The PDK used here is IHP SG13G2 with a modified .lib file: the timing, capacitance and power values were changed, while the .lef, .gds and wire RC files are unchanged. All results below are for the modified .lib, and differ from what the original PDK gives.

[config.mk]
export PLATFORM = ihp-sg13g2
export DESIGN_NAME = aux_memory_writer
export DESIGN_NICKNAME = d
export VERILOG_FILES = /design/src/rtl/aux_memory_writer.sv
export SDC_FILE = /design/constraint.sdc
export NUM_CORES = 1
export LEC_CHECK = 0
export BUFFER_PORTS_ARGS = -buffer_cell sg13g2_buf_4
export CAP_MARGIN = 20
export CORE_ASPECT_RATIO = 1.1
export CORE_MARGIN = 20
export CORE_UTILIZATION = 26
export CTS_CLUSTER_DIAMETER = 150
export DETAILED_ROUTE_END_ITERATION = 8
export GPL_TIMING_DRIVEN = 0
export LIB_FILES = /design/modified/sg13g2_stdcell_typ_1p20V_25C.lib
export MAX_ROUTING_LAYER = Metal4
export PLACE_DENSITY = 0.4
export SLEW_MARGIN = 20
export SYNTH_ARGS = -nofsm -noshare
export SYNTH_HDL_FRONTEND = slang
export SYNTH_SLANG_ARGS = --single-unit
[constraint.sdc]
create_clock -name clock_in -period 1.1 [get_ports clock_in]
set_input_delay 0.11 -clock clock_in [delete_from_list [all_inputs] [get_ports clock_in]]
set_output_delay 0.11 -clock clock_in [all_outputs]
set_load 0.05 [all_outputs]
[src/rtl/aux_memory_writer.sv]
// Purpose: host write requests -> small FIFO -> tri_port_memory write port, plus whole-memory clear.
// Latency: 2 clocks from request acceptance to memory_wr_out; a clear issues 2**AUX_ADDRESS_WIDTH writes.
// Backpressure: req_ready_out drops when the FIFO is full. Optional macro VBLANK_GATE_EN limits writes to blanking.

// Request FIFO: circular buffer with registered occupancy and ready.
module aux_memory_writer_fifo #(
  parameter int WIDTH      = 21,
  parameter int DEPTH      = 4,
  parameter int DEPTH_BITS = 2
) (
  input  logic                  clk,
  input  logic                  rst,
  input  logic                  push,
  input  logic [WIDTH-1:0]      push_data,
  input  logic                  pop,
  output logic [WIDTH-1:0]      head_data,
  output logic [DEPTH_BITS:0]   count,
  output logic [DEPTH_BITS:0]   next_count,
  output logic                  ready
);

  logic [WIDTH-1:0]      store [DEPTH];
  logic [DEPTH_BITS-1:0] wr_ptr;
  logic [DEPTH_BITS-1:0] rd_ptr;
  logic                  push_ok;
  logic                  pop_ok;

  // ready already reflects a full FIFO, so a push while full is simply dropped
  assign push_ok   = push && ready;
  assign pop_ok    = pop && (count != '0);
  assign head_data = store[rd_ptr];

  // Occupancy after this edge; simultaneous push and pop cancel out
  always_comb begin
    next_count = count;
    case ({push_ok, pop_ok})
      2'b10:   next_count = count + 1'b1;
      2'b01:   next_count = count - 1'b1;
      default: next_count = count;
    endcase
  end

  // Pointer, occupancy and ready registers; DEPTH is a power of 2 so full is the MSB of count
  always_ff @(posedge clk) begin
    if (rst) begin
      wr_ptr <= '0;
      rd_ptr <= '0;
      count  <= '0;
      ready  <= 1'b1;
    end else begin
      if (push_ok) wr_ptr <= wr_ptr + 1'b1;
      if (pop_ok)  rd_ptr <= rd_ptr + 1'b1;
      count <= next_count;
      ready <= ~next_count[DEPTH_BITS];
    end
  end

  // Payload storage; contents need no reset because the pointers define validity
  always_ff @(posedge clk) begin
    if (push_ok) store[wr_ptr] <= push_data;
  end

endmodule

module aux_memory_writer #(
  parameter int DATA_WIDTH        = 16,
  parameter int AUX_ADDRESS_WIDTH = 5,
  parameter int FIFO_DEPTH        = 4,
  parameter int FIFO_DEPTH_BITS   = 2
) (
  input  logic                         clock_in,
  input  logic                         reset_in,
  input  logic                         req_valid_in,
  input  logic [AUX_ADDRESS_WIDTH-1:0] req_address_in,
  input  logic [DATA_WIDTH-1:0]        req_data_in,
  output logic                         req_ready_out,
  input  logic                         clear_in,
  input  logic [DATA_WIDTH-1:0]        clear_data_in,
  input  logic                         display_on_in,
  output logic                         memory_wr_out,
  output logic [AUX_ADDRESS_WIDTH-1:0] write_address_out,
  output logic [DATA_WIDTH-1:0]        data_out,
  output logic                         busy_out,
  output logic [FIFO_DEPTH_BITS:0]     fifo_count_out
);

  typedef struct packed {
    logic [AUX_ADDRESS_WIDTH-1:0] addr;
    logic [DATA_WIDTH-1:0]        data;
  } req_t;

  typedef enum logic {IDLE, CLEAR} state_t;

  state_t                       state_q, state_nxt;
  logic                         clr_pend_q, clr_pend_nxt;
  logic [DATA_WIDTH-1:0]        clr_val_q, clr_val_nxt;
  // One extra bit so the count reaching 2**AUX_ADDRESS_WIDTH marks the end unambiguously
  logic [AUX_ADDRESS_WIDTH:0]   clr_cnt_q, clr_cnt_nxt;
  logic                         wr_q, wr_nxt;
  logic [AUX_ADDRESS_WIDTH-1:0] addr_q, addr_nxt;
  logic [DATA_WIDTH-1:0]        data_q, data_nxt;
  logic                         busy_q;
  logic                         pop;
  logic                         write_ok;
  req_t                         req_in;
  req_t                         head;
  logic [FIFO_DEPTH_BITS:0]     count;
  logic [FIFO_DEPTH_BITS:0]     next_count;

`ifdef VBLANK_GATE_EN
  logic disp_q;

  // Registered display_on; writes only happen while the frame_generator is in blanking
  always_ff @(posedge clock_in) begin
    if (reset_in) disp_q <= 1'b0;
    else          disp_q <= display_on_in;
  end

  assign write_ok = ~disp_q;
`else
  logic unused_display_on;
  assign unused_display_on = display_on_in;
  assign write_ok          = 1'b1;
`endif

  assign req_in.addr = req_address_in;
  assign req_in.data = req_data_in;

  aux_memory_writer_fifo #(
    .WIDTH      ($bits(req_t)),
    .DEPTH      (FIFO_DEPTH),
    .DEPTH_BITS (FIFO_DEPTH_BITS)
  ) u_fifo (
    .clk        (clock_in),
    .rst        (reset_in),
    .push       (req_valid_in),
    .push_data  (req_in),
    .pop        (pop),
    .head_data  (head),
    .count      (count),
    .next_count (next_count),
    .ready      (req_ready_out)
  );

  // Next state and next registered write-port values; clear beats the drain once latched
  always_comb begin
    state_nxt    = state_q;
    clr_pend_nxt = clr_pend_q;
    clr_val_nxt  = clr_val_q;
    clr_cnt_nxt  = clr_cnt_q;
    wr_nxt       = 1'b0;
    addr_nxt     = addr_q;
    data_nxt     = data_q;
    pop          = 1'b0;

    // A clear is only captured in IDLE with none pending, so pulses during a clear are ignored
    if ((state_q == IDLE) && !clr_pend_q && clear_in) begin
      clr_pend_nxt = 1'b1;
      clr_val_nxt  = clear_data_in;
    end

    case (state_q)
      IDLE: begin
        if (clr_pend_q) begin
          state_nxt    = CLEAR;
          clr_pend_nxt = 1'b0;
          clr_cnt_nxt  = '0;
        end else if ((count != '0) && write_ok) begin
          pop      = 1'b1;
          wr_nxt   = 1'b1;
          addr_nxt = head.addr;
          data_nxt = head.data;
        end
      end
      CLEAR: begin
        if (write_ok) begin
          wr_nxt      = 1'b1;
          addr_nxt    = clr_cnt_q[AUX_ADDRESS_WIDTH-1:0];
          data_nxt    = clr_val_q;
          clr_cnt_nxt = clr_cnt_q + 1'b1;
          if (clr_cnt_nxt[AUX_ADDRESS_WIDTH]) state_nxt = IDLE;
        end
      end
      default: state_nxt = IDLE;
    endcase
  end

  // State and output registers; reset abandons any clear or drain in progress
  always_ff @(posedge clock_in) begin
    if (reset_in) begin
      state_q    <= IDLE;
      clr_pend_q <= 1'b0;
      clr_val_q  <= '0;
      clr_cnt_q  <= '0;
      wr_q       <= 1'b0;
      addr_q     <= '0;
      data_q     <= '0;
      busy_q     <= 1'b0;
    end else begin
      state_q    <= state_nxt;
      clr_pend_q <= clr_pend_nxt;
      clr_val_q  <= clr_val_nxt;
      clr_cnt_q  <= clr_cnt_nxt;
      wr_q       <= wr_nxt;
      addr_q     <= addr_nxt;
      data_q     <= data_nxt;
      busy_q     <= (state_nxt == CLEAR) || clr_pend_nxt || (next_count != '0) || wr_nxt;
    end
  end

  assign memory_wr_out     = wr_q;
  assign write_address_out = addr_q;
  assign data_out          = data_q;
  assign busy_out          = busy_q;
  assign fifo_count_out    = count;

endmodule

[ihp-sg13g2_excerpts/config.mk]
# Excerpt of ihp-sg13g2/config.mk
# The design's config.mk overrides what is set with ?=.
export DONT_USE_CELLS += \
sg13g2_lgcp_1 \
sg13g2_sighold \
sg13g2_slgcp_1 \
sg13g2_dfrbp_2
export MIN_ROUTING_LAYER    ?= Metal2
export MAX_ROUTING_LAYER    ?= Metal5
[ihp-sg13g2_excerpts/tech.lef]
# Excerpt of ihp-sg13g2/lef/sg13g2_tech.lef
LAYER Metal1
  TYPE ROUTING ;
  DIRECTION HORIZONTAL ;
  PITCH 0.42 ;
  WIDTH 0.16 ;
END Metal1
LAYER Metal2
  TYPE ROUTING ;
  DIRECTION VERTICAL ;
  PITCH 0.48 ;
  WIDTH 0.20 ;
END Metal2
LAYER Metal3
  TYPE ROUTING ;
  DIRECTION HORIZONTAL ;
  PITCH 0.42 ;
  WIDTH 0.20 ;
END Metal3
LAYER Metal4
  TYPE ROUTING ;
  DIRECTION VERTICAL ;
  PITCH 0.48 ;
  WIDTH 0.20 ;
END Metal4
LAYER Metal5
  TYPE ROUTING ;
  DIRECTION HORIZONTAL ;
  PITCH 0.42 ;
  WIDTH 0.20 ;
END Metal5
# Excerpt of ihp-sg13g2/lef/sg13g2_stdcell.lef
SITE CoreSite
  CLASS CORE ;
  SIZE 0.48 BY 3.78 ;
END CoreSite
[ihp-sg13g2_excerpts/setRC.tcl]
# Excerpt of ihp-sg13g2/setRC.tcl
# kohm/um and pF/um, for estimates until the routed wires are extracted.
set_layer_rc -layer Metal2 -resistance 2.53519E-03 -capacitance 1.69121E-04
set_layer_rc -layer Metal3 -resistance 1.54329E-03 -capacitance 1.82832E-04
set_layer_rc -layer Metal4 -resistance 6.31424E-04 -capacitance 1.66454E-04
set_layer_rc -layer Metal5 -resistance 6.84051E-04 -capacitance 8.57431E-05
set_wire_rc -signal -resistance 2.07259E-03 -capacitance 1.73072E-04
set_wire_rc -clock -resistance 2.48603E-03 -capacitance 1.44812E-04
[ihp-sg13g2_excerpts/modified/cells.lib]
/* modified .lib: these are not the original PDK's values */
/* An excerpt, not the whole library; the values are the modified ones that the flow read. Cells:
   for some kinds of gate, the type with the most instances after synthesis of the first run. Some
   cells of the worst setup path after synthesis of the first run are included. Some of that path's
   arcs have their delay table, with only the index points near the path's slews and loads. Where
   several tables fit an arc's edges, the slowest sets its delay; tables that set no delay on this
   path are left out. Further tables are examples, with their first few index points only.
   Everything else is left out. */
/* /design/modified/sg13g2_stdcell_typ_1p20V_25C.lib (modified) */
library (sg13g2_stdcell_typ_1p20V_25C) {
  delay_model : table_lookup;
  capacitive_load_unit (1,pf);
  leakage_power_unit : "1pW";
  time_unit : "1ns";
  voltage_unit : "1V";
  input_threshold_pct_fall : 50;
  input_threshold_pct_rise : 50;
  nom_voltage : 1.2;
  output_threshold_pct_fall : 50;
  output_threshold_pct_rise : 50;
  slew_lower_threshold_pct_fall : 20;
  slew_lower_threshold_pct_rise : 20;
  slew_upper_threshold_pct_fall : 80;
  slew_upper_threshold_pct_rise : 80;
  power_lut_template (POWER_7x7ds1) {
    variable_1 : input_transition_time;
    variable_2 : total_output_net_capacitance;
  }
  lu_table_template (TIMING_DELAY_7x7ds1) {
    variable_1 : input_net_transition;
    variable_2 : total_output_net_capacitance;
  }
  power_lut_template (passive_POWER_7x1ds1) {
    variable_1 : input_transition_time;
  }
  cell (sg13g2_a21oi_1) {
    area : 9.072;
    cell_leakage_power : 201.48;
    pin (Y) {
      direction : "output";
      function : "!((A1*A2)+B1)";
      max_capacitance : 0.3;
      timing () {
        related_pin : "A1";
        timing_sense : negative_unate;
        timing_type : combinational;
        cell_rise (TIMING_DELAY_7x7ds1) {
          index_1 ("0.0186, 0.0966");
          index_2 ("0.001, 0.0234, 0.039");
          values ( \
            "0.0314298, 0.119731, 0.180053", \
            "0.048674, 0.141479, 0.202085" \
          );
        }
      }
    }
    pin (A1) {
      direction : "input";
      capacitance : 0.00229058;
      rise_capacitance : 0.0022693;
      fall_capacitance : 0.00231186;
    }
    pin (A2) {
      direction : "input";
      capacitance : 0.00231761;
      rise_capacitance : 0.00235282;
      fall_capacitance : 0.0022824;
    }
    pin (B1) {
      direction : "input";
      capacitance : 0.0021875;
      rise_capacitance : 0.00224109;
      fall_capacitance : 0.00213392;
    }
  }
  cell (sg13g2_and2_2) {
    area : 10.8864;
    pin (X) {
      direction : "output";
      function : "(A*B)";
      max_capacitance : 0.6;
      timing () {
        related_pin : "B";
        timing_sense : positive_unate;
        timing_type : combinational;
        cell_rise (TIMING_DELAY_7x7ds1) {
          index_1 ("0.174, 0.3294");
          index_2 ("0.001, 0.0468");
          values ( \
            "0.120025, 0.186671", \
            "0.15075, 0.22046" \
          );
        }
      }
    }
    pin (A) {
      direction : "input";
      capacitance : 0.00192937;
      rise_capacitance : 0.00193241;
      fall_capacitance : 0.00192632;
    }
    pin (B) {
      direction : "input";
      capacitance : 0.00194045;
      rise_capacitance : 0.00198467;
      fall_capacitance : 0.00189622;
    }
  }
  cell (sg13g2_and3_1) {
    area : 12.7008;
    cell_leakage_power : 225.859;
    pin (X) {
      direction : "output";
      function : "(A*B*C)";
      max_capacitance : 0.3;
    }
    pin (A) {
      direction : "input";
      capacitance : 0.00192715;
      rise_capacitance : 0.00192174;
      fall_capacitance : 0.00193255;
    }
    pin (B) {
      direction : "input";
      capacitance : 0.00191095;
      rise_capacitance : 0.00194296;
      fall_capacitance : 0.00187894;
    }
    pin (C) {
      direction : "input";
      capacitance : 0.00191708;
      rise_capacitance : 0.00195822;
      fall_capacitance : 0.00187595;
    }
  }
  cell (sg13g2_buf_8) {
    area : 23.5872;
    cell_leakage_power : 1281.48;
    pin (X) {
      direction : "output";
      function : "A";
      max_capacitance : 2.4;
      timing () {
        related_pin : "A";
        timing_sense : positive_unate;
        timing_type : combinational;
        cell_rise (TIMING_DELAY_7x7ds1) {
          index_1 ("0.0186, 0.0966");
          index_2 ("0.001, 0.1872");
          values ( \
            "0.0692793, 0.159602", \
            "0.116161, 0.207942" \
          );
        }
      }
      internal_power () {
        related_pin : "A";
        rise_power (POWER_7x7ds1) {
          index_1 ("0.0186, 0.0966");
          index_2 ("0.001, 0.1872, 0.312");
          values ( \
            "0.0291557, 0.0324903, 0.0326589", \
            "0.0285814, 0.0308888, 0.0316866" \
          );
        }
      }
    }
    pin (A) {
      direction : "input";
      capacitance : 0.00745223;
      rise_capacitance : 0.0075767;
      fall_capacitance : 0.00732777;
    }
  }
  cell (sg13g2_dfrbpq_1) {
    area : 48.9888;
    cell_leakage_power : 959.77;
    pin (Q) {
      direction : "output";
      function : "IQ";
      max_capacitance : 0.3;
      timing () {
        related_pin : "CLK";
        timing_sense : non_unate;
        timing_type : rising_edge;
        cell_rise (TIMING_DELAY_7x7ds1) {
          index_1 ("0.0186, 0.0966");
          index_2 ("0.039, 0.0648");
          values ( \
            "0.323144, 0.410825", \
            "0.369823, 0.457068" \
          );
        }
      }
    }
    pin (CLK) {
      direction : "input";
      capacitance : 0.00185569;
      rise_capacitance : 0.00198946;
      fall_capacitance : 0.00169961;
      internal_power () {
        rise_power (passive_POWER_7x1ds1) {
          index_1 ("0.0186, 0.0966");
          values ( \
            "0.0106049, 0.0102341" \
          );
        }
      }
    }
    pin (D) {
      direction : "input";
      capacitance : 0.000951145;
      rise_capacitance : 0.000944385;
      fall_capacitance : 0.000957912;
    }
    pin (RESET_B) {
      direction : "input";
      capacitance : 0.00340806;
      rise_capacitance : 0.00341472;
      fall_capacitance : 0.00340251;
    }
    ff (IQ,IQN) {
      clear : "RESET_B'";
      clocked_on : "CLK";
      next_state : "D";
    }
  }
  cell (sg13g2_inv_1) {
    area : 5.4432;
    cell_leakage_power : 139.867;
    pin (Y) {
      direction : "output";
      function : "!(A)";
      max_capacitance : 0.3;
      timing () {
        related_pin : "A";
        timing_sense : negative_unate;
        timing_type : combinational;
        cell_rise (TIMING_DELAY_7x7ds1) {
          index_1 ("0.0186, 0.0966, 0.174");
          index_2 ("0.001, 0.0234");
          values ( \
            "0.0185082, 0.0764072", \
            "0.0358501, 0.114641", \
            "0.0445134, 0.144927" \
          );
        }
      }
    }
    pin (A) {
      direction : "input";
      capacitance : 0.00275275;
      rise_capacitance : 0.00280243;
      fall_capacitance : 0.00270308;
    }
  }
  cell (sg13g2_mux2_1) {
    area : 18.144;
    cell_leakage_power : 532.092;
    pin (X) {
      direction : "output";
      function : "(!S*A0)+(S*A1)";
      max_capacitance : 0.3;
      timing () {
        related_pin : "S";
        timing_sense : negative_unate;
        timing_type : combinational;
        when : "(A0 * !A1)";
        cell_fall (TIMING_DELAY_7x7ds1) {
          index_1 ("0.0186, 0.0966, 0.174");
          index_2 ("0.001, 0.0234, 0.039");
          values ( \
            "0.171873, 0.253808, 0.298606", \
            "0.21327, 0.295116, 0.340065", \
            "0.23965, 0.32135, 0.366483" \
          );
        }
      }
      internal_power () {
        related_pin : "S";
        rise_power (POWER_7x7ds1) {
          index_1 ("0.0186, 0.0966");
          index_2 ("0.001, 0.0234, 0.039");
          values ( \
            "0.00807833, 0.00841706, 0.00844153", \
            "0.00799703, 0.00831859, 0.00837057" \
          );
        }
      }
    }
    pin (A0) {
      direction : "input";
      capacitance : 0.00233566;
      rise_capacitance : 0.00237133;
      fall_capacitance : 0.00229999;
    }
    pin (A1) {
      direction : "input";
      capacitance : 0.00242307;
      rise_capacitance : 0.0024586;
      fall_capacitance : 0.00238755;
    }
    pin (S) {
      direction : "input";
      capacitance : 0.00424226;
      rise_capacitance : 0.00428114;
      fall_capacitance : 0.00420339;
    }
  }
  cell (sg13g2_nand2_1) {
    area : 7.2576;
    cell_leakage_power : 212.863;
    pin (Y) {
      direction : "output";
      function : "!(A*B)";
      max_capacitance : 0.3;
    }
    pin (A) {
      direction : "input";
      capacitance : 0.00216445;
      rise_capacitance : 0.00219573;
      fall_capacitance : 0.00213317;
    }
    pin (B) {
      direction : "input";
      capacitance : 0.00223359;
      rise_capacitance : 0.00232202;
      fall_capacitance : 0.00214515;
    }
  }
  cell (sg13g2_nand2_2) {
    area : 10.8864;
    pin (Y) {
      direction : "output";
      function : "!(A*B)";
      max_capacitance : 0.6;
      timing () {
        related_pin : "B";
        timing_sense : negative_unate;
        timing_type : combinational;
        cell_fall (TIMING_DELAY_7x7ds1) {
          index_1 ("0.0186, 0.0966");
          index_2 ("0.001, 0.0468");
          values ( \
            "0.0248195, 0.0985569", \
            "0.0424431, 0.125913" \
          );
        }
      }
    }
    pin (A) {
      direction : "input";
      capacitance : 0.00419372;
      rise_capacitance : 0.00426317;
      fall_capacitance : 0.00412427;
    }
    pin (B) {
      direction : "input";
      capacitance : 0.00428485;
      rise_capacitance : 0.00446423;
      fall_capacitance : 0.00410546;
    }
  }
  cell (sg13g2_nor2_1) {
    area : 7.2576;
    cell_leakage_power : 190.724;
    pin (Y) {
      direction : "output";
      function : "!(A+B)";
      max_capacitance : 0.3;
    }
    pin (A) {
      direction : "input";
      capacitance : 0.00270621;
      rise_capacitance : 0.00268084;
      fall_capacitance : 0.00273157;
    }
    pin (B) {
      direction : "input";
      capacitance : 0.00259796;
      rise_capacitance : 0.00266357;
      fall_capacitance : 0.00253235;
    }
  }
  cell (sg13g2_nor2_2) {
    area : 10.8864;
    pin (Y) {
      direction : "output";
      function : "!(A+B)";
      max_capacitance : 0.3;
      timing () {
        related_pin : "B";
        timing_sense : negative_unate;
        timing_type : combinational;
        cell_rise (TIMING_DELAY_7x7ds1) {
          index_1 ("0.0186, 0.0966");
          index_2 ("0.001, 0.0234");
          values ( \
            "0.027023, 0.086406", \
            "0.0448789, 0.115921" \
          );
        }
      }
    }
    pin (A) {
      direction : "input";
      capacitance : 0.00516495;
      rise_capacitance : 0.00512426;
      fall_capacitance : 0.00520565;
    }
    pin (B) {
      direction : "input";
      capacitance : 0.00498784;
      rise_capacitance : 0.0051185;
      fall_capacitance : 0.00485718;
    }
  }
  cell (sg13g2_o21ai_1) {
    area : 9.072;
    cell_leakage_power : 292.538;
    pin (Y) {
      direction : "output";
      function : "!((A1+A2)*B1)";
      max_capacitance : 0.3;
      timing () {
        related_pin : "A1";
        timing_sense : negative_unate;
        timing_type : combinational;
        cell_rise (TIMING_DELAY_7x7ds1) {
          index_1 ("0.0186, 0.0966");
          index_2 ("0.001, 0.0234");
          values ( \
            "0.0614942, 0.205737", \
            "0.0877204, 0.235549" \
          );
        }
      }
    }
    pin (A1) {
      direction : "input";
      capacitance : 0.00269724;
      rise_capacitance : 0.00277134;
      fall_capacitance : 0.00262314;
    }
    pin (A2) {
      direction : "input";
      capacitance : 0.00267248;
      rise_capacitance : 0.00282203;
      fall_capacitance : 0.00252293;
    }
    pin (B1) {
      direction : "input";
      capacitance : 0.0025677;
      rise_capacitance : 0.0026397;
      fall_capacitance : 0.00249571;
    }
  }
  cell (sg13g2_or3_1) {
    area : 12.7008;
    cell_leakage_power : 276.765;
    pin (X) {
      direction : "output";
      function : "(A+B+C)";
      max_capacitance : 0.3;
      timing () {
        related_pin : "A";
        timing_sense : positive_unate;
        timing_type : combinational;
        cell_rise (TIMING_DELAY_7x7ds1) {
          index_1 ("0.0186, 0.0966");
          index_2 ("0.001, 0.0234");
          values ( \
            "0.0471262, 0.0965038", \
            "0.0769727, 0.126638" \
          );
        }
      }
    }
    pin (A) {
      direction : "input";
      capacitance : 0.00215321;
      rise_capacitance : 0.00216199;
      fall_capacitance : 0.00214444;
    }
    pin (B) {
      direction : "input";
      capacitance : 0.00209793;
      rise_capacitance : 0.00212844;
      fall_capacitance : 0.00206743;
    }
    pin (C) {
      direction : "input";
      capacitance : 0.00199456;
      rise_capacitance : 0.00207449;
      fall_capacitance : 0.00191463;
    }
  }
  cell (sg13g2_tiehi) {
    area : 7.2576;
    cell_leakage_power : 131.229;
    pin (L_HI) {
      direction : "output";
      function : "1";
    }
  }
  cell (sg13g2_xnor2_1) {
    area : 14.5152;
    cell_leakage_power : 251.249;
    pin (Y) {
      direction : "output";
      function : "!(A^B)";
      max_capacitance : 0.3;
      timing () {
        related_pin : "A";
        timing_sense : non_unate;
        timing_type : combinational;
        cell_rise (TIMING_DELAY_7x7ds1) {
          index_1 ("0.0186, 0.0966");
          index_2 ("0.001, 0.0234, 0.039");
          values ( \
            "0.069627, 0.238611, 0.353724", \
            "0.10488, 0.279786, 0.395365" \
          );
        }
      }
    }
    pin (A) {
      direction : "input";
      capacitance : 0.00421634;
      rise_capacitance : 0.00424124;
      fall_capacitance : 0.00419145;
    }
    pin (B) {
      direction : "input";
      capacitance : 0.00381623;
      rise_capacitance : 0.00383221;
      fall_capacitance : 0.00380026;
    }
  }
}
The following results are with the modified .lib, not the original.
Word level (Yosys, flattened, before mapping)
Memory sizes are Yosys's and may differ from the RTL's. A register that Yosys moved wholly into a read port is not among the register bits.
Cells that the tools add are included.
Widths: inputs -> output; s select.
Operators by class
  add/subtract/negate cells: 5
  equality and inequality tests: 5
  muxes and demuxes: 23
  bitwise logic cells: 2
  reductions and logical operators: 11
Operators by type and width (count)
  $mux 16: 2
  $pmux 16 s2: 1
  $pmux 6 s2: 1
  $mux 1: 10
  $mux 5: 2
  $pmux 5 s2: 1
  $add 6x1->6 const B: 1
  $mux 6: 1
  $pmux 3 s2: 1
  $reduce_bool 3->1: 2
  $add 2x1->2 const B: 2
  $logic_and 1x1->1: 4
  $mux 2: 2
  $ne 2x2->1 const B: 2
  $pmux 1 s2: 2
  $add 3x1->3 const B: 1
  $logic_or 1x1->1: 3
  $sub 3x1->3 const B: 1
  $eq 2x1->1 const B: 1
  $eq 2x2->1 const B: 1
  $ne 2x1->1 const B: 1
  $not 1->1: 2
  $reduce_and 2->1: 1
  $logic_not 1->1: 1
Word-level totals
  bits in registers: 55
  RAM bits: 84
  bits of input ports: 42
  output and inout bits: 27
  logic and storage cells: 59
  memories: 1
Memories
  u_fifo.store: words 4, bits a word 21, rd ports 1, clocked after memory_dff 1, wr ports 1, line 22  | logic [WIDTH-1:0] store [DEPTH];

Logic depth before layout (Yosys ltp)
Gate-level depths: netlist of the first run.
  word-level depth: 10
  mapped depth: 7
  depth with buffers taken out: 4

Hierarchy
Synthesis of the first run repeated with hierarchy kept, for this count alone.
Unflattened totals
  cells, all modules: 502
  area total of the unflattened synthesis: 11946.0 µm²
Modules (own cells, without submodules)
  aux_memory_writer_fifo: times used 1, cells an instance 257, area each 7683.9 µm², sequential area each 4604.9 µm²
  aux_memory_writer: times used 1, cells an instance 245, area each 4262.0 µm², sequential area each 2302.5 µm²

Worst setup path before layout of the first run
Ideal clock, no wire load.
  path type: flip-flop to flip-flop
  from: register u_fifo.ready
  to: memory u_fifo.store[1][0]
  library setup time: 0.151 ns
  data arrival time: 1.049 ns
  data required time: 0.949 ns
  path slack: -0.100 ns
  cell stages (with the launch flop): 7
  buffers on the path: 2
  clock period less this slack: 1.200 ns
  cells stage by stage: dfrbpq_1 and2_2 buf_8 nand2_2 nor2_2 buf_8 mux2_1
Between the ends
  cells in the longest elaborated chain, start to end: 3
Ends and longest elaborated chain
  start, declared: line 19  | output logic ready
  start signal, assigned: line 54  | ready <= ~next_count[DEPTH_BITS];
  $logic_and 1x1->1: line 29  | assign push_ok = push && ready;
  $mux 1: line 60  | if (push_ok) store[wr_ptr] <= push_data;
  $mux 1 (implied by the code): line 60
  end, declared: line 22
Every way passes these cells.

The excerpt's cells in the synthesized netlist of the first run
Instances and area
  dfrbpq_1: count 141, area of all instances 6907.4 µm²
  mux2_1: count 87, area of all instances 1578.5 µm²
  nand2_1: count 38, area of all instances 275.8 µm²
  a21oi_1: count 28, area of all instances 254.0 µm²
  o21ai_1: count 26, area of all instances 235.9 µm²
  inv_1: count 26, area of all instances 141.5 µm²
  buf_8: count 15, area of all instances 353.8 µm²
  nor2_1: count 15, area of all instances 108.9 µm²
  xnor2_1: count 2, area of all instances 29.0 µm²
  or3_1: count 2, area of all instances 25.4 µm²
  nand2_2: count 2, area of all instances 21.8 µm²
  nor2_2: count 2, area of all instances 21.8 µm²
  and3_1: count 1, area of all instances 12.7 µm²
  and2_2: count 1, area of all instances 10.9 µm²
  tiehi: count 1, area of all instances 7.3 µm²
  other types (20): count 97, area of all instances 1693.9 µm²
  all cells: count 484, area of all instances 11678.5 µm²

Worst setup path after synthesis of the first run, arc by arc
Ideal clock, no wire load.
Start of the path
  path type: flip-flop to flip-flop
  launch clock arrival: 0.0000 ns
Arc by arc
  dfrbpq_1: timing arc CLK -> Q, edge in and out rise -> rise, input transition 0.0000 ns, load 0.0564 pF, arc delay 0.3714 ns, output arrival 0.3714 ns
  and2_2: timing arc B -> X, edge in and out rise -> rise, input transition 0.2874 ns, load 0.0076 pF, arc delay 0.1523 ns, output arrival 0.5237 ns
  buf_8: timing arc A -> X, edge in and out rise -> rise, input transition 0.0346 ns, load 0.0183 pF, arc delay 0.0873 ns, output arrival 0.6110 ns
  nand2_2: timing arc B -> Y, edge in and out rise -> fall, input transition 0.0290 ns, load 0.0087 pF, arc delay 0.0397 ns, output arrival 0.6507 ns
  nor2_2: timing arc B -> Y, edge in and out fall -> rise, input transition 0.0343 ns, load 0.0194 pF, arc delay 0.0814 ns, output arrival 0.7322 ns
  buf_8: timing arc A -> X, edge in and out rise -> rise, input transition 0.0867 ns, load 0.0428 pF, arc delay 0.1308 ns, output arrival 0.8629 ns
  mux2_1: timing arc S -> X, edge in and out rise -> fall, input transition 0.0463 ns, load 0.0010 pF, arc delay 0.1864 ns, output arrival 1.0494 ns
End of the path
  data arrival time: 1.0494 ns
  data required time: 0.9490 ns
  path slack: -0.1003 ns

The following results are with the modified .lib, not the original.
==> results.py, run 1 <==
metrics = {
    "outcome": {
        "outcome": "complete, but fails checks",
        "violations": "max-fanout violations",
    },
    "placement": {
        "portBuffers": 66,
        "dp_hpwl_um": 19200,
        "place_congestion": 0.588,
        "post_dp_cell_area_sq_um": 13800,
    },
    "timing": {
        "final_max_slew_viol_count": 0,
        "slew_headroom": 0.879,
        "finalClockSkew_ps": 9.95,
        "hold_ws_ps": 39.1,
        "fin_crit_sh": 0.992,
        "setup_viol": 0,
        "drv_fanout": 1,
        "rsz0062_at_grt": "yes",
        "min_period_ps": 1090,
        "fmax_mhz": 916,
        "worst_slew_pin_slew_ps": 304,
        "finalHoldViolCount": 0,
    },
    "synth": {
        "synth_top_area_share": 0.591,
        "ys_seq_area_frac": 0.591,
        "netlist_area_sq_um": 11700,
        "synth-seq-cells": 141,
        "avgSynthCellArea_sq_um": 24.1,
        "yosys_warnings": 1,
        "yosysUniqueCellTypes": 35,
        "synthTopCellsByArea": "dfrbpq_1 59%, mux2_1 14%, mux4_1 6.9%, buf_8 3.0%, nand2_1 2.4%",
        "synth_top_area_cell": "dfrbpq_1",
        "syn_inst": 484,
        "synthFlopType": "dfrbpq_1",
    },
    "pwr": {
        "p_seq_frac": 0.543,
        "ir_drop_uv": 8430,
        "power_density_nw_per_um2": 924,
        "swShare": 0.181,
        "p_leak_nw": 4100,
        "p_comb_frac": 0.128,
        "p_int_w": 0.0128,
        "p_switching_w": 0.00283,
        "clkPwrFrac": 0.328,
    },
    "worst_setup_path": {
        "r2r_setup_slack_ps": 9,
        "worstPathMaxFanout": 8,
        "critPathArrivalTime_ps": 1400,
        "critPathLaunchType": "register",
        "crit_type": "reg2reg",
        "path_cells": "buf_8, buf_16, mux4_1, a22oi_1, o21ai_1",
        "cpPeakStageDelay_ps": 350,
        "r2r-end": "data_out[11]$_SDFFE_PP0P_",
        "cp.buffers_inverters": 2,
        "worstPathRequired_ps": 1410,
        "end_kind": "register",
        "cp_top_family": "multiplexers",
        "worstRegToRegCells": 5,
        "slowest_stage": "mux4_1",
    },
    "detailed_routing": {
        "wl_per_cell_um": 30.1,
        "dr_wl_metal4_um": 142,
        "routedLengthmetal2_um": 13600,
        "vias": 4466,
        "drt-total-wl_um": 25400,
        "top_layer": "Metal4",
        "drt_first_pass_iters": 4,
        "drtIter0Drc": 156,
        "via_per_inst": 5.30,
        "remaining_drc_errors": 0,
        "antenna_left": 0,
        "wl_metal3_um": 11600,
    },
    "floorplanning": {
        "core_area_sq_um": 44200,
        "initial_core_util": 0.264,
        "placementRows": 58,
        "die_w_um": 242,
        "nWellTaps": 0,
        "die_h_um": 262,
        "die_area_sq_um": 63500,
        "io_pins": 69,
    },
    "cts": {
        "cts.htree.levels": 5,
        "clock-sinks": 141,
        "clk_pin_slew_ps": 30,
        "clk_path_buf_depth": 3,
        "cts_root_buf": "buf_8",
        "clk_latency_ps": 450,
        "cts_made_buffers": 49,
        "cts_tree": "built",
    },
    "grt": {
        "grt_usage": 0.0747,
        "grt_pass1_vias": 4998,
        "grt_max_degree": 17,
        "antenna_found_initial": 0,
        "grt_pass1_wl_um": 37400,
        "overflow": 0,
    },
    "final_layout": {
        "layout_commonest_cell": "tiehi",
        "finalInstanceArea_sq_um": 16900,
        "drive_gt1_frac": 0.229,
        "area_growth_pct": 45.0,
        "antenna_cells": 0,
        "finalNetCount": 873,
        "final_cell_mix": "141 x tiehi, 135 x dfrbpq_1, 87 x mux2_1",
    },
    "hold_path": {
        "min_path_type": "in2reg",
        "min_path_cells": 4,
        "min_from": "reset_in",
        "min_to": "state_q$_SDFF_PP0_",
    },
    "job": {
        "max_cap_violations": 0,
    },
}
[cells in the mapped netlist, types with 3 or more instances]
cell,number
nor4_1,3
dfrbpq_1,141
a21oi_1,28
inv_1,26
nand3b_1,4
a22oi_1,20
buf_8,15
mux2_1,87
buf_4,5
buf_2,11
nand2_1,38
o21ai_1,26
nand3_1,7
nor2_1,15
nor3_2,3
nand4_1,4
mux4_1,21
buf_1,6
[logic make-up after synthesis]
logic type	share of synthesized area
multiplexers	0.204
AND/OR/NAND/NOR	0.0677
flip-flops	0.591
buffers and inverters	0.0687
AO/OA/AOI/OAI	0.0629
other	0.000621
XOR/XNOR	0.00497
[state kept, by name, indices dropped and copies added, names as in the netlist, named ones only]
signal,cells
u_fifo.count,3
memory_wr_out,1
u_fifo.wr_ptr,2
u_fifo.ready,1
u_fifo.rd_ptr,2
clr_cnt_q,6
clr_val_q,16
state_q,1
u_fifo.store,84
busy_out,1
write_address_out,5
data_out,16
clr_pend_q,1
[timing repair]
item,in CTS,in global routing
setup endpoints to repair,109,79
setup buffers,17,16
hold endpoints to repair,101,0
pin swaps,11,17
hold buffers,38,0
resized for setup,78,20
[routing by layer]
layer | track usage | up-vias
Metal5 | - | -
Metal4 | 0.000546 | 0
Metal3 | 0.0892 | 25
Metal2 | 0.131 | 2023
Metal1 | - | 2418
[through the flow]
stage	cells	TNS (ps)	total power, W	setup slack (ps)	util
2_1_floorplan	624	0	0.00964	4.69	-
3_3_place_gp	690	-2780	0.0102	-191	0.309
3_5_place_dp	716	-41470	0.0103	-632	0.313
4_1_cts	828	-9.10	0.0157	-5.36	0.376
5_1_grt	843	-1210	0.0163	-61.5	0.383
6_report	843	0	0.0156	8.82	0.383
[worst max path at each step]
stage                     depth (start not counted)                             to                    start
after CTS                                         5      data_out[15]$_SDFFE_PP0P_                 register
final                                             5      data_out[11]$_SDFFE_PP0P_                 register
after global placement                            4      data_out[13]$_SDFFE_PP0P_                 register
after global routing                              5  u_fifo.store[0][18]$_DFFE_PP_  u_fifo.ready$_SDFF_PP1_
after floorplan                                   6   u_fifo.store[1][0]$_DFFE_PP_  u_fifo.ready$_SDFF_PP1_
after detailed placement                          6      data_out[13]$_SDFFE_PP0P_                 register
[layout make-up]
class / count / area, sq um
timing repair buffer: 163 / 2670
fill: 2692 / 27300
tie: 141 / 1020
clock buffer: 63 / 1610
sequential: 141 / 6920
multi-input combinational: 277 / 3970
inverter: 26 / 143
buffer: 32 / 602
[power groups by stage]
stage               clock, W  combinational (W)  sequential (W)
CTS                  0.00524            0.00199         0.00851
finish               0.00514            0.00201         0.00850
floorplan                  0            0.00109         0.00855
global placement           0            0.00172         0.00851
global route         0.00550            0.00221         0.00859
detailed placement         0            0.00179         0.00855
[worst min-delay path, stage by stage]
cell     delay (ps)
buf_2           110
or3_1            70
mux2_1          110
o21ai_1          40
No activity file was read; power rests on OpenSTA's default activity.
==> inputs of run 2 (changes only) <==
Settings changed: BUFFER_PORTS_ARGS -buffer_cell sg13g2_buf_4 to -buffer_cell sg13g2_buf_2, GPL_TIMING_DRIVEN 0 to default.
The following results are with the modified .lib, not the original.
==> run 2 against run 1 <==
- the run still ends with max-fanout violations unresolved
- flip-flop and latch count stayed put
- clock skew is 2.3 ps higher
- die area stayed put
- global-route usage is 0.80 points lower
- highest routed layer unchanged
- via count is 2.8% lower
- critical path depth is 1 lower
- worst setup slack better by 19 ps
==> results.py, run 2 (synthesis results as in run 1) <==
metrics = {
    "worst_setup_path": {
        "end_kind": "register",
        "worstPathMaxFanout": 7,
        "worstPathRequired_ps": 1410,
        "critPathLaunchType": "register",
        "cpPeakStageDelay_ps": 330,
        "critPathArrivalTime_ps": 1380,
        "r2r_setup_slack_ps": 30,
        "slowest_stage": "mux4_1",
        "path_cells": "buf_4, mux4_1, a22oi_1, o21ai_1",
        "crit_type": "reg2reg",
    },
    "final_layout": {
        "utilization": 0.352,
        "area_growth_pct": 33.1,
        "drive_gt1_frac": 0.200,
        "layout_commonest_cell": "tiehi",
        "regMostFlops": "u_fifo.store",
        "largest_reg_flops": 84,
        "fillers": 2798,
        "finalNetCount": 839,
        "antenna_cells": 0,
        "final_cell_mix": "141 x tiehi, 135 x dfrbpq_1, 87 x mux2_1",
    },
    "hold_path": {
        "min_path_type": "in2reg",
    },
    "outcome": {
        "outcome": "complete, but fails checks",
        "violations": "max-fanout violations",
    },
    "cts": {
        "clk_latency_ps": 460,
        "clk_pin_slew_ps": 30,
        "clock-sinks": 141,
        "clk_path_buf_depth": 3,
        "cts.htree.levels": 5,
        "cts_made_buffers": 49,
        "cts_root_buf": "buf_8",
        "cts_tree": "built",
    },
    "grt": {
        "grt_max_degree": 17,
        "antenna_found_initial": 0,
        "grt_pass1_vias": 4876,
        "grt_pass1_wl_um": 34500,
        "grt_usage": 0.0667,
        "overflow": 0,
    },
    "timing": {
        "slew_headroom": 0.901,
        "rsz0062_at_grt": "yes",
        "fin_crit_sh": 0.975,
        "final_max_slew_viol_count": 0,
        "final.setup.tns_ps": 0,
        "drv_fanout": 1,
        "fmax_mhz": 933,
        "finalClockSkew_ps": 12.2,
        "finalHoldViolCount": 0,
        "setup_viol": 0,
        "min_period_ps": 1070,
        "worst_slew_pin_slew_ps": 249,
    },
    "floorplanning": {
        "die_h_um": 262,
        "nWellTaps": 0,
        "placementRows": 58,
        "initial_core_util": 0.264,
        "die_w_um": 242,
        "core_area_sq_um": 44200,
        "io_pins": 69,
        "die_area_sq_um": 63500,
    },
    "job": {
        "max_cap_violations": 0,
    },
    "pwr": {
        "power_density_nw_per_um2": 980,
        "ir_drop_uv": 7700,
        "p_leak_nw": 4220,
    },
    "detailed_routing": {
        "drt_first_pass_iters": 4,
        "drt-total-wl_um": 22600,
        "remaining_drc_errors": 0,
        "via_per_inst": 5.36,
        "drtIter0Drc": 99,
        "vias": 4339,
        "antenna_left": 0,
        "wl_per_cell_um": 27.9,
    },
    "placement": {
        "portBuffers": 67,
        "place_congestion": 0.588,
        "dp_hpwl_um": 17200,
    },
}
run 2: worst max-delay path, delay by kind of cell, from the launching register on:
kind | cells | cell delay [ps]
buffers and inverters | 1 | 230
AO/OA/AOI/OAI | 2 | 100
flip-flops | 1 | 280
multiplexers | 1 | 330
run 2: final cells by class:
cell class                 count  area [sq um]  share of cell area
sequential                   141          6920               0.445
multi-input combinational    277          3960               0.255
timing repair buffer         161          1890               0.122
clock buffer                  63          1610               0.103
tie                          141          1020              0.0658
inverter                      26           142             0.00910
run 2: repair_timing:
item | 4_1_cts | 5_1_grt
pin swaps | 1 | 1
gates resized for setup | 21 | 18
hold endpoints to repair | 102 | 0
hold buffers | 39 | 0
setup endpoints to repair | 52 | 42
setup buffers | 3 | 0
run 2: worst paths after layout:
check                       startpoint                             to  cells past startpoint
max                           register       data_out[4]$_SDFFE_PP0P_                      4
min                       req_valid_in  u_fifo.wr_ptr[1]$_SDFFE_PP0P_                      5
max reg2reg                   register       data_out[4]$_SDFFE_PP0P_                      4
min reg2reg  clr_val_q[0]$_SDFFE_PP0P_      clr_val_q[0]$_SDFFE_PP0P_                      2
run 2: metal layers:
layer / GRT usage / routed length, um / vias to the layer above
Metal2: 0.110 / 11500 / 1984
Metal3: 0.0855 / 11100 / 8
Metal4: 0 / 27 / 0
Metal5: - / 0 / -
Metal1: - / - / 2347
run 2: power by group:
group / internal (W) / total, W / switching, W
logic: 0.000921 / 0.00163 / 0.000712
clock network: 0.00352 / 0.00510 / 0.00158
registers: 0.00813 / 0.00850 / 0.000369
total: 0.0126 / 0.0152 / 0.00266
run 2: metrics by stage:
step | hold slack (ps) | instance area (sq um) | setup slack (ps) | power (W) | instances
finish | 22.1 | 15500 | 27.7 | 0.0152 | 809
global route | 52.1 | 15500 | -23.8 | 0.0159 | 809
CTS | 1.44 | 15500 | 1.21 | 0.0154 | 810
detailed placement | 277 | 13100 | -119 | 0.0101 | 706
global placement | 277 | 13100 | -86.0 | 0.0101 | 706
floorplan | 195 | 12700 | 4.69 | 0.00964 | 624
